`src/rtl/imm_pkg.sv`:
```
// Shared types and constants for the immediate-extension stage.
// Format codes, the buffered entry record and the stage occupancy states.
package imm_pkg;

  localparam int DW    = 16;
  localparam int FMT_W = 3;

  // Immediate-format code from the decoder.
  typedef enum logic [FMT_W-1:0] {
    FMT_NONE = 3'd0,
    FMT_SE8  = 3'd1,
    FMT_ZE8  = 3'd2,
    FMT_ZE3  = 3'd3,
    FMT_ZE7  = 3'd4,
    FMT_ZE5  = 3'd5,
    FMT_SE6  = 3'd6,
    FMT_SE11 = 3'd7
  } imm_fmt_e;

  // One buffered instruction with its extended immediate.
  typedef struct packed {
    logic [DW-1:0] instr;
    logic [DW-1:0] imm;
    imm_fmt_e      fmt;
  } imm_entry_t;

  // Stage occupancy, derived from the main/skid valid bits.
  typedef enum logic [1:0] {
    ST_EMPTY = 2'd0,
    ST_ONE   = 2'd1,
    ST_FULL  = 2'd2
  } stage_state_e;

endpackage

```
`src/rtl/imm_extend_unit.sv`:
```
// Combinational immediate extractor: selects the instruction field named by
// the format code and sign- or zero-extends it to 16 bits.
module imm_extend_unit
  import imm_pkg::*;
(
  input  logic [DW-1:0] instr,
  input  imm_fmt_e      fmt,
  output logic [DW-1:0] imm
);

  // Field select and extension per format code.
  always_comb begin
    // NOTE: a default before the case guarantees every path assigns imm, so no latch is inferred.
    imm = '0;
    case (fmt)
      FMT_NONE: imm = '0;
      FMT_SE8:  imm = {{8{instr[7]}}, instr[7:0]};
      FMT_ZE8:  imm = {8'h00, instr[7:0]};
      FMT_ZE3:  imm = {13'h0000, instr[8:6]};
      FMT_ZE7:  imm = {9'h000, instr[6:0]};
      FMT_ZE5:  imm = {11'h000, instr[10:6]};
      FMT_SE6:  imm = {{10{instr[5]}}, instr[5:0]};
      FMT_SE11: imm = {{5{instr[10]}}, instr[10:0]};
      default:  imm = '0;
    endcase
  end

endmodule

```
`src/rtl/imm_extend_stage.sv`:
```
// Registered immediate-generation stage between fetch and execute.
// Main register drives out_*, a skid register absorbs one extra entry so
// in_ready is a pure register output. flush empties the stage.
// Optional: define IMM_STALL_CNT_EN to add a saturating stall_cnt output.
module imm_extend_stage
  import imm_pkg::*;
(
  input  logic             clk,
  input  logic             reset,
  input  logic             flush,
  input  logic             in_valid,
  output logic             in_ready,
  input  logic [DW-1:0]    in_instr,
  input  logic [FMT_W-1:0] in_fmt,
  output logic             out_valid,
  input  logic             out_ready,
  output logic [DW-1:0]    out_instr,
  output logic [DW-1:0]    out_imm,
  output logic [FMT_W-1:0] out_fmt
`ifdef IMM_STALL_CNT_EN
  ,
  output logic [15:0]      stall_cnt
`endif
);

  imm_entry_t   main_q, main_d;
  imm_entry_t   skid_q, skid_d;
  logic         main_valid_q, main_valid_d;
  logic         skid_valid_q, skid_valid_d;
  stage_state_e state, next_state;
  logic [DW-1:0] ext_imm;
  imm_entry_t   in_entry;
  logic         acc;
  logic         take;

  imm_extend_unit u_ext (
    .instr (in_instr),
    .fmt   (imm_fmt_e'(in_fmt)),
    .imm   (ext_imm)
  );

  // Pack the incoming instruction with its extended immediate.
  always_comb begin
    in_entry.instr = in_instr;
    in_entry.imm   = ext_imm;
    in_entry.fmt   = imm_fmt_e'(in_fmt);
  end

  assign in_ready  = !skid_valid_q;
  assign out_valid = main_valid_q;
  assign out_instr = main_q.instr;
  assign out_imm   = main_q.imm;
  assign out_fmt   = main_q.fmt;
  assign acc       = in_valid && in_ready;
  assign take      = out_valid && out_ready;

  // Derive the occupancy state from the two valid bits.
  always_comb begin
    state = ST_EMPTY;
    if (skid_valid_q)      state = ST_FULL;
    else if (main_valid_q) state = ST_ONE;
  end

  // Next-state and data-register enables; flush overrides everything.
  always_comb begin
    next_state = state;
    main_d     = main_q;
    skid_d     = skid_q;
    if (flush) begin
      next_state = ST_EMPTY;
    end else begin
      case (state)
        ST_EMPTY: begin
          if (acc) begin
            main_d     = in_entry;
            next_state = ST_ONE;
          end
        end
        ST_ONE: begin
          if (acc && take) begin
            main_d = in_entry;
          end else if (acc) begin
            skid_d     = in_entry;
            next_state = ST_FULL;
          end else if (take) begin
            next_state = ST_EMPTY;
          end
        end
        ST_FULL: begin
          if (take) begin
            main_d     = skid_q;
            next_state = ST_ONE;
          end
        end
        default: next_state = ST_EMPTY;
      endcase
    end
    main_valid_d = (next_state != ST_EMPTY);
    skid_valid_d = (next_state == ST_FULL);
  end

  // Stage registers with asynchronous reset.
  always_ff @(posedge clk or posedge reset) begin
    // NOTE: data registers are reset too, because out_* must read 0 while in reset.
    if (reset) begin
      main_q       <= '0;
      skid_q       <= '0;
      main_valid_q <= 1'b0;
      skid_valid_q <= 1'b0;
    end else begin
      // NOTE: non-blocking assignments so every flop samples pre-edge values.
      main_q       <= main_d;
      skid_q       <= skid_d;
      main_valid_q <= main_valid_d;
      skid_valid_q <= skid_valid_d;
    end
  end

`ifdef IMM_STALL_CNT_EN
  logic [15:0] stall_cnt_q, stall_cnt_d;

  // Count cycles where output is held by downstream; saturate, clear on flush.
  always_comb begin
    stall_cnt_d = stall_cnt_q;
    if (flush)
      stall_cnt_d = '0;
    else if (out_valid && !out_ready && stall_cnt_q != 16'hFFFF)
      stall_cnt_d = stall_cnt_q + 16'd1;
  end

  // Stall counter register.
  always_ff @(posedge clk or posedge reset) begin
    if (reset) stall_cnt_q <= '0;
    else       stall_cnt_q <= stall_cnt_d;
  end

  assign stall_cnt = stall_cnt_q;
`endif

endmodule

```
`config.mk`:
```
export PLATFORM = asap7
export DESIGN_NAME = imm_extend_stage
export DESIGN_NICKNAME = d
export VERILOG_FILES = /design/src/rtl/imm_pkg.sv /design/src/rtl/imm_extend_unit.sv /design/src/rtl/imm_extend_stage.sv
export SDC_FILE = /design/constraint.sdc
export NUM_CORES = 1
export LEC_CHECK = 0
export ABC_CLOCK_PERIOD_IN_PS = 220
export BUFFER_PORTS_ARGS = -buffer_cell BUFx2_ASAP7_75t_R
export CORE_MARGIN = 1
export CORE_UTILIZATION = 49
export CORNER = BC
export CTS_CLUSTER_SIZE = 16
export DETAILED_ROUTE_END_ITERATION = 16
export GPL_TIMING_DRIVEN = 0
export HOLD_SLACK_MARGIN = 8.0
export PLACE_DENSITY = 0.75
export SLEW_MARGIN = 20
export SYNTH_ARGS = -nofsm -noshare
export SYNTH_HDL_FRONTEND = slang
export SYNTH_SLANG_ARGS = --single-unit
```
`constraint.sdc`:
```
# times in ps, capacitances in fF
create_clock -name clk -period 220 [get_ports clk]
set_input_delay 22 -clock clk [delete_from_list [all_inputs] [get_ports clk]]
set_output_delay 22 -clock clk [all_outputs]
set_load 0.5 [all_outputs]
```
* Word level (Yosys, flattened, before mapping)
Index checks and enable logic that the tools add are counted. Widths: inputs -> output; s select.
Storage, ports and cells: word-level logic and storage cells 47, output and inout bits 37, register bits 72
Cells by class: mux-type cells 14, bitwise logic cells 2, reductions and logical operators 10, equality and inequality tests 13
Operators with widths (number):
- $pmux 16 s8 | 1
- $mux 35 | 3
- $pmux 35 s3 | 1
- $mux 2 | 7
- $eq 3x3->1 const B | 4
- $eq 3x2->1 const B | 2
- $ne 2x2->1 const B | 3
- $pmux 2 s3 | 1
- $reduce_and 5->1 | 1
- $eq 2x2->1 const B | 2
- $reduce_and 4->1 | 1
- $eq 3x1->1 const B | 1
- $logic_and 1x1->1 | 3
- $logic_not 3->1 | 1
- $reduce_bool 3->1 | 1
- $eq 2x1->1 const B | 1
- $logic_not 2->1 | 1
- $not 1->1 | 2
- $reduce_bool 2->1 | 1
- $logic_not 1->1 | 1
- $mux 1 | 1

* Logic depth before layout (Yosys ltp)
depth in word-level cells 8, depth in mapped cells 7

* Modules after synthesis
A second synthesis with hierarchy kept.
Unflattened totals: cells, all modules 404, area total of the unflattened synthesis 57.664 um^2
Modules (own cells, without submodules):
- imm_extend_stage | cells each 355, area an instance 52.575 um^2, instances 1
- imm_extend_unit | cells each 49, area an instance 5.088 um^2, instances 1

* Least setup slack after synthesis
Ideal clock, no wire load.
path kind register to register, start register skid_valid_q, end register skid_q[3] (netlist bit), cell stages (with the launch flop) 8, buffers on the path 3, setup time 14.7 ps, setup slack 47.0 ps, arrival time 158.4 ps, path through DFFASRHQNx1 BUFx6f INVx3 OR5x1 BUFx6f BUFx3 NAND2x1 OA21x2
On the way: word-level cells in the longest chain between the ends 5, elaborated cells on any way between the ends 7
RTL lines:
- from (decl) | line imm_extend_stage.sv:29 | logic skid_valid_q, skid_valid_d;
- from (signal assigned) | line imm_extend_stage.sv:115 | skid_valid_q <= skid_valid_d;
- parallel branches: the longest is 4 deep, another holds $mux 2
- $reduce_and 4->1 (no source line) (*)
- to (signal assigned) | line imm_extend_stage.sv:113 | skid_q <= skid_d;
- to (decl) | line imm_extend_stage.sv:27 | imm_entry_t skid_q, skid_d;
Mark *: on every way between the ends. A chain may end at the register's enable or synchronous reset.

* Final worst setup path
start register skid_valid_q, end register main_q, in the netlist out_instr[13]
On the way: word-level cells in the longest chain between the ends 5, elaborated cells on any way between the ends 13
RTL lines:
- parallel branches: the longest is 5 deep, another holds $reduce_and 5->1
- to (signal assigned) | line imm_extend_stage.sv:112 | main_q <= main_d;
- to (decl) | line imm_extend_stage.sv:26 | imm_entry_t main_q, main_d;
Parallel ways; which one is timed is not known.

==> impl_results.rst <==
.. list-table::
   :header-rows: 1

   * - Metric
     - Value
   * - Wire length reported by the detailed router
     - 1180 um
   * - Number of global-route vias before repair
     - 3854
   * - Final setup skew
     - 3.94 ps
   * - Endpoint arrival time on the critical path
     - 230 ps
   * - Number of clock sinks
     - 62
   * - Detailed-router iteration count before antenna repair
     - 4
   * - Unrepaired setup endpoints after global routing
     - false
   * - Top routing layer in use
     - M5
   * - VDD IR-drop max
     - 5.83 mV
   * - Slew at the pin closest to its max-slew limit
     - 107 ps
   * - Post-CTS clock slew at the launch and capture registers of the worst setup and hold paths
     - 25 ps
   * - Post-Syn Area per Cell
     - 0.143 sq um
   * - Initial Util
     - 50.6%
   * - Peak fanout along the critical path
     - 10
   * - Required time at the worst-slack endpoint
     - 252 ps
   * - Cell Rows
     - 37
   * - Diodes inserted
     - 0
   * - Post-synthesis instance area
     - 51.8 sq um
   * - Time the worst path needs with I/O delays and setup
     - 198 ps
   * - DIE HEIGHT
     - 12.3 um
   * - Die footprint
     - 151 sq um
   * - Kind of critical path
     - reg -> reg
   * - Placer Congestion
     - 0.608
   * - Average vias per placed instance
     - 6.59
   * - Global-route wire length before repair
     - 1910 um
   * - Routed length on M2
     - 430 um
   * - Final count of hold timing violations
     - 0
   * - Most area-hungry cell type in the Yosys netlist
     - DFFASRHQNx1_ASAP7_75t_R
   * - Die outline width
     - 12.3 um
   * - Buffer cell driving the clock tree root
     - BUFx2_ASAP7_75t_R
   * - Area growth from synthesis to layout
     - 27.2%
   * - Most common library cell in the layout ignoring fill and taps
     - BUFx2_ASAP7_75t_R
   * - Total M4 wirelength after detailed routing
     - 112 um
   * - Post-Syn Instances
     - 362
   * - Number of buffers inserted by post-CTS setup repair
     - 0
   * - Run status
     - complete, no violations
   * - Detail Route M3 WL
     - 591 um
   * - Antenna viol nets, final
     - 0
   * - Library cells used by synthesis
     - 32
   * - Slew HR
     - 66.4%
   * - Final Power
     - 0.00132 W
   * - Maxcap violations
     - 0
   * - Most used cells in the layout excluding fill and tap cells
     - 131 x BUFx2_ASAP7_75t_R, 62 x DFFASRHQNx1_ASAP7_75t_R, 62 x TIEHIx1_ASAP7_75t_R
   * - Total leakage power
     - 33.0 nW
   * - DR vias
     - 4044
   * - Input/output buffers
     - 57
   * - Aggregate global routing overflow
     - 0
   * - Fmax achieved
     - 5050 MHz
   * - Critical path capture point type
     - flip-flop
   * - Top area cells in the synthesized netlist
     - DFFASRHQNx1_ASAP7_75t_R 45%, OA21x2_ASAP7_75t_R 6.3%, AND2x2_ASAP7_75t_R 5.7%
   * - CTS H-Tree Depth
     - 3
   * - Area fraction of the dominant cell type after synthesis
     - 45.3%
   * - Path type of the worst min-delay path
     - in -> reg
   * - Largest net degree at the start of global routing
     - 35
   * - Fraction of layout cells with a size suffix above 1
     - 43.1%
   * - Power per cell area
     - 20100 mW/mm^2
   * - DRC violations left
     - 0
   * - Fin crit share
     - 90.1%
   * - Deepest clock path buffer count
     - 2
   * - WL per Instance
     - 1.92 um
   * - Number of pins with negative max-slew slack in the final report
     - 0
   * - DPL Wire Length
     - 835 um
   * - Register bit count reported by yosys
     - 62
   * - Total CTS buffers
     - 9
   * - Setup total negative slack
     - 0 ps
   * - Endpoints failing setup
     - 0
   * - Initial drt markers
     - 173
   * - Clock latency at the later pin of the worst-skew pair
     - 47 ps
   * - CTS tree
     - built
   * - Critical Path Start Type
     - flip-flop
   * - Core area
     - 102 sq um
   * - Ports placed on the boundary
     - 61
   * - Final net count
     - 559
   * - Yosys synthesis warning count
     - 1
   * - Proportion of synthesized chip area in sequential cells
     - 45.3%
   * - Global routing usage summed across all routing layers
     - 9.92%
[cell families (layout without fill, tap and decap cells)]
| group | Yosys count | count (layout) | share of synthesized area, % |
|---|---|---|---|
| adders and majority gates | 1 | 1 | 0.253 |
| buffers and inverters | 73 | 190 | 8.97 |
| AOI/OAI and AO/OA | 96 | 96 | 22.0 |
| DFF | 62 | 62 | 45.3 |
| and+or+nand+nor | 126 | 126 | 22.4 |
| xor gates and xnor gates | 3 | 3 | 0.928 |
| other | 1 | 62 | 0.0844 |
[metal layers]
metal / GRT usage [%] / up-vias
M7: 0 / -
M6: 0 / 0
M5: 3.19 / 0
M4: 2.77 / 47
M3: 19.7 / 267
M2: 23.2 / 2235
M1: - / 1495
[worst paths after layout]
kind	to	start	depth (start not counted)	slack, ps
max	out_instr[13]	skid_valid_q	6	22
min	out_instr[11]	in_instr[11]	5	10
max reg2reg	out_instr[13]	skid_valid_q	6	22
min reg2reg	out_instr[13]	out_instr[13]	1	38
max in group asynchronous	out_imm[2]	reset	5	137
min in group asynchronous	skid_q[28]	reset	4	12
[cell type report]
| type | instances | area, sq um |
|---|---|---|
| buffer | 33 | 2.87 |
| clock buffer | 14 | 1.49 |
| clock inverter | 2 | 0.146 |
| fill | 557 | 36.6 |
| inverter | 40 | 1.79 |
| multi-input combinational | 226 | 23.6 |
| sequential | 62 | 23.5 |
| tap | 74 | 2.16 |
| tie | 62 | 2.71 |
| timing repair buffer | 101 | 7.61 |
[metrics by stage]
stage | cells | setup WS, ps | cell area, sq um | hold WS, ps | util, %
after floorplan | 423 | 47.0 | 54.5 | 17.1 | -
after global placement | 554 | 32.5 | 60.8 | 34.8 | 59.3
after detailed placement | 555 | 30.9 | 61.2 | 35.0 | 59.7
after CTS | 611 | 24.5 | 65.7 | 8.11 | 64.1
after global routing | 614 | 17.5 | 65.9 | 8.49 | 64.3
final | 614 | 21.8 | 65.9 | 10.2 | 64.3
[critical path, cell delays in order (launching register included)]
cell,delay (ps)
DFFASRHQNx1_ASAP7_75t_R,49
BUFx6f_ASAP7_75t_R,20
INVx3_ASAP7_75t_R,8
AO21x1_ASAP7_75t_R,23
NOR2x1_ASAP7_75t_R,26
BUFx2_ASAP7_75t_R,37
OAI21x1_ASAP7_75t_R,14
[registers in the layout (all words and copies together) (netlist names)]
signal and cells:
skid_valid_q 1, out_imm 11, out_instr 16, skid_q 30, out_fmt 3, out_valid 1
[power by group]
group          internal (W)  leakage [nW]  total (W)  switching [W]
Sequential         0.000516          7.41   0.000589      0.0000728
Combinational      0.000235          24.4   0.000420       0.000186
Clock              0.000156          1.22   0.000315       0.000158
Total              0.000907          33.0    0.00132       0.000417
[cell usage after synthesis (all sizes together)]
library cell	instances
XNOR2	2
OA22	4
AND3	5
AOI211	8
OA21	32
AO22	6
AO21	16
NAND3	3
AND4	4
NAND2	31
BUF	33
TIEHI	1
OAI21	19
OR3	5
OR2	2
MAJ	1
AO211	3
XOR2	1
INV	40
DFFASRHQN	62
AO221	2
OR4	21
NOR2	20
OAI22	2
OR5	1
AND2	34
OA211	2
AO32	2
[repair_timing]
| item | CTS | global route |
|---|---|---|
| endpoints found under the hold margin | 64 | 3 |
| hold buffers | 40 | 3 |
| resized for setup | 0 | 0 |
No activity file was read; power rests on OpenSTA's default activity.
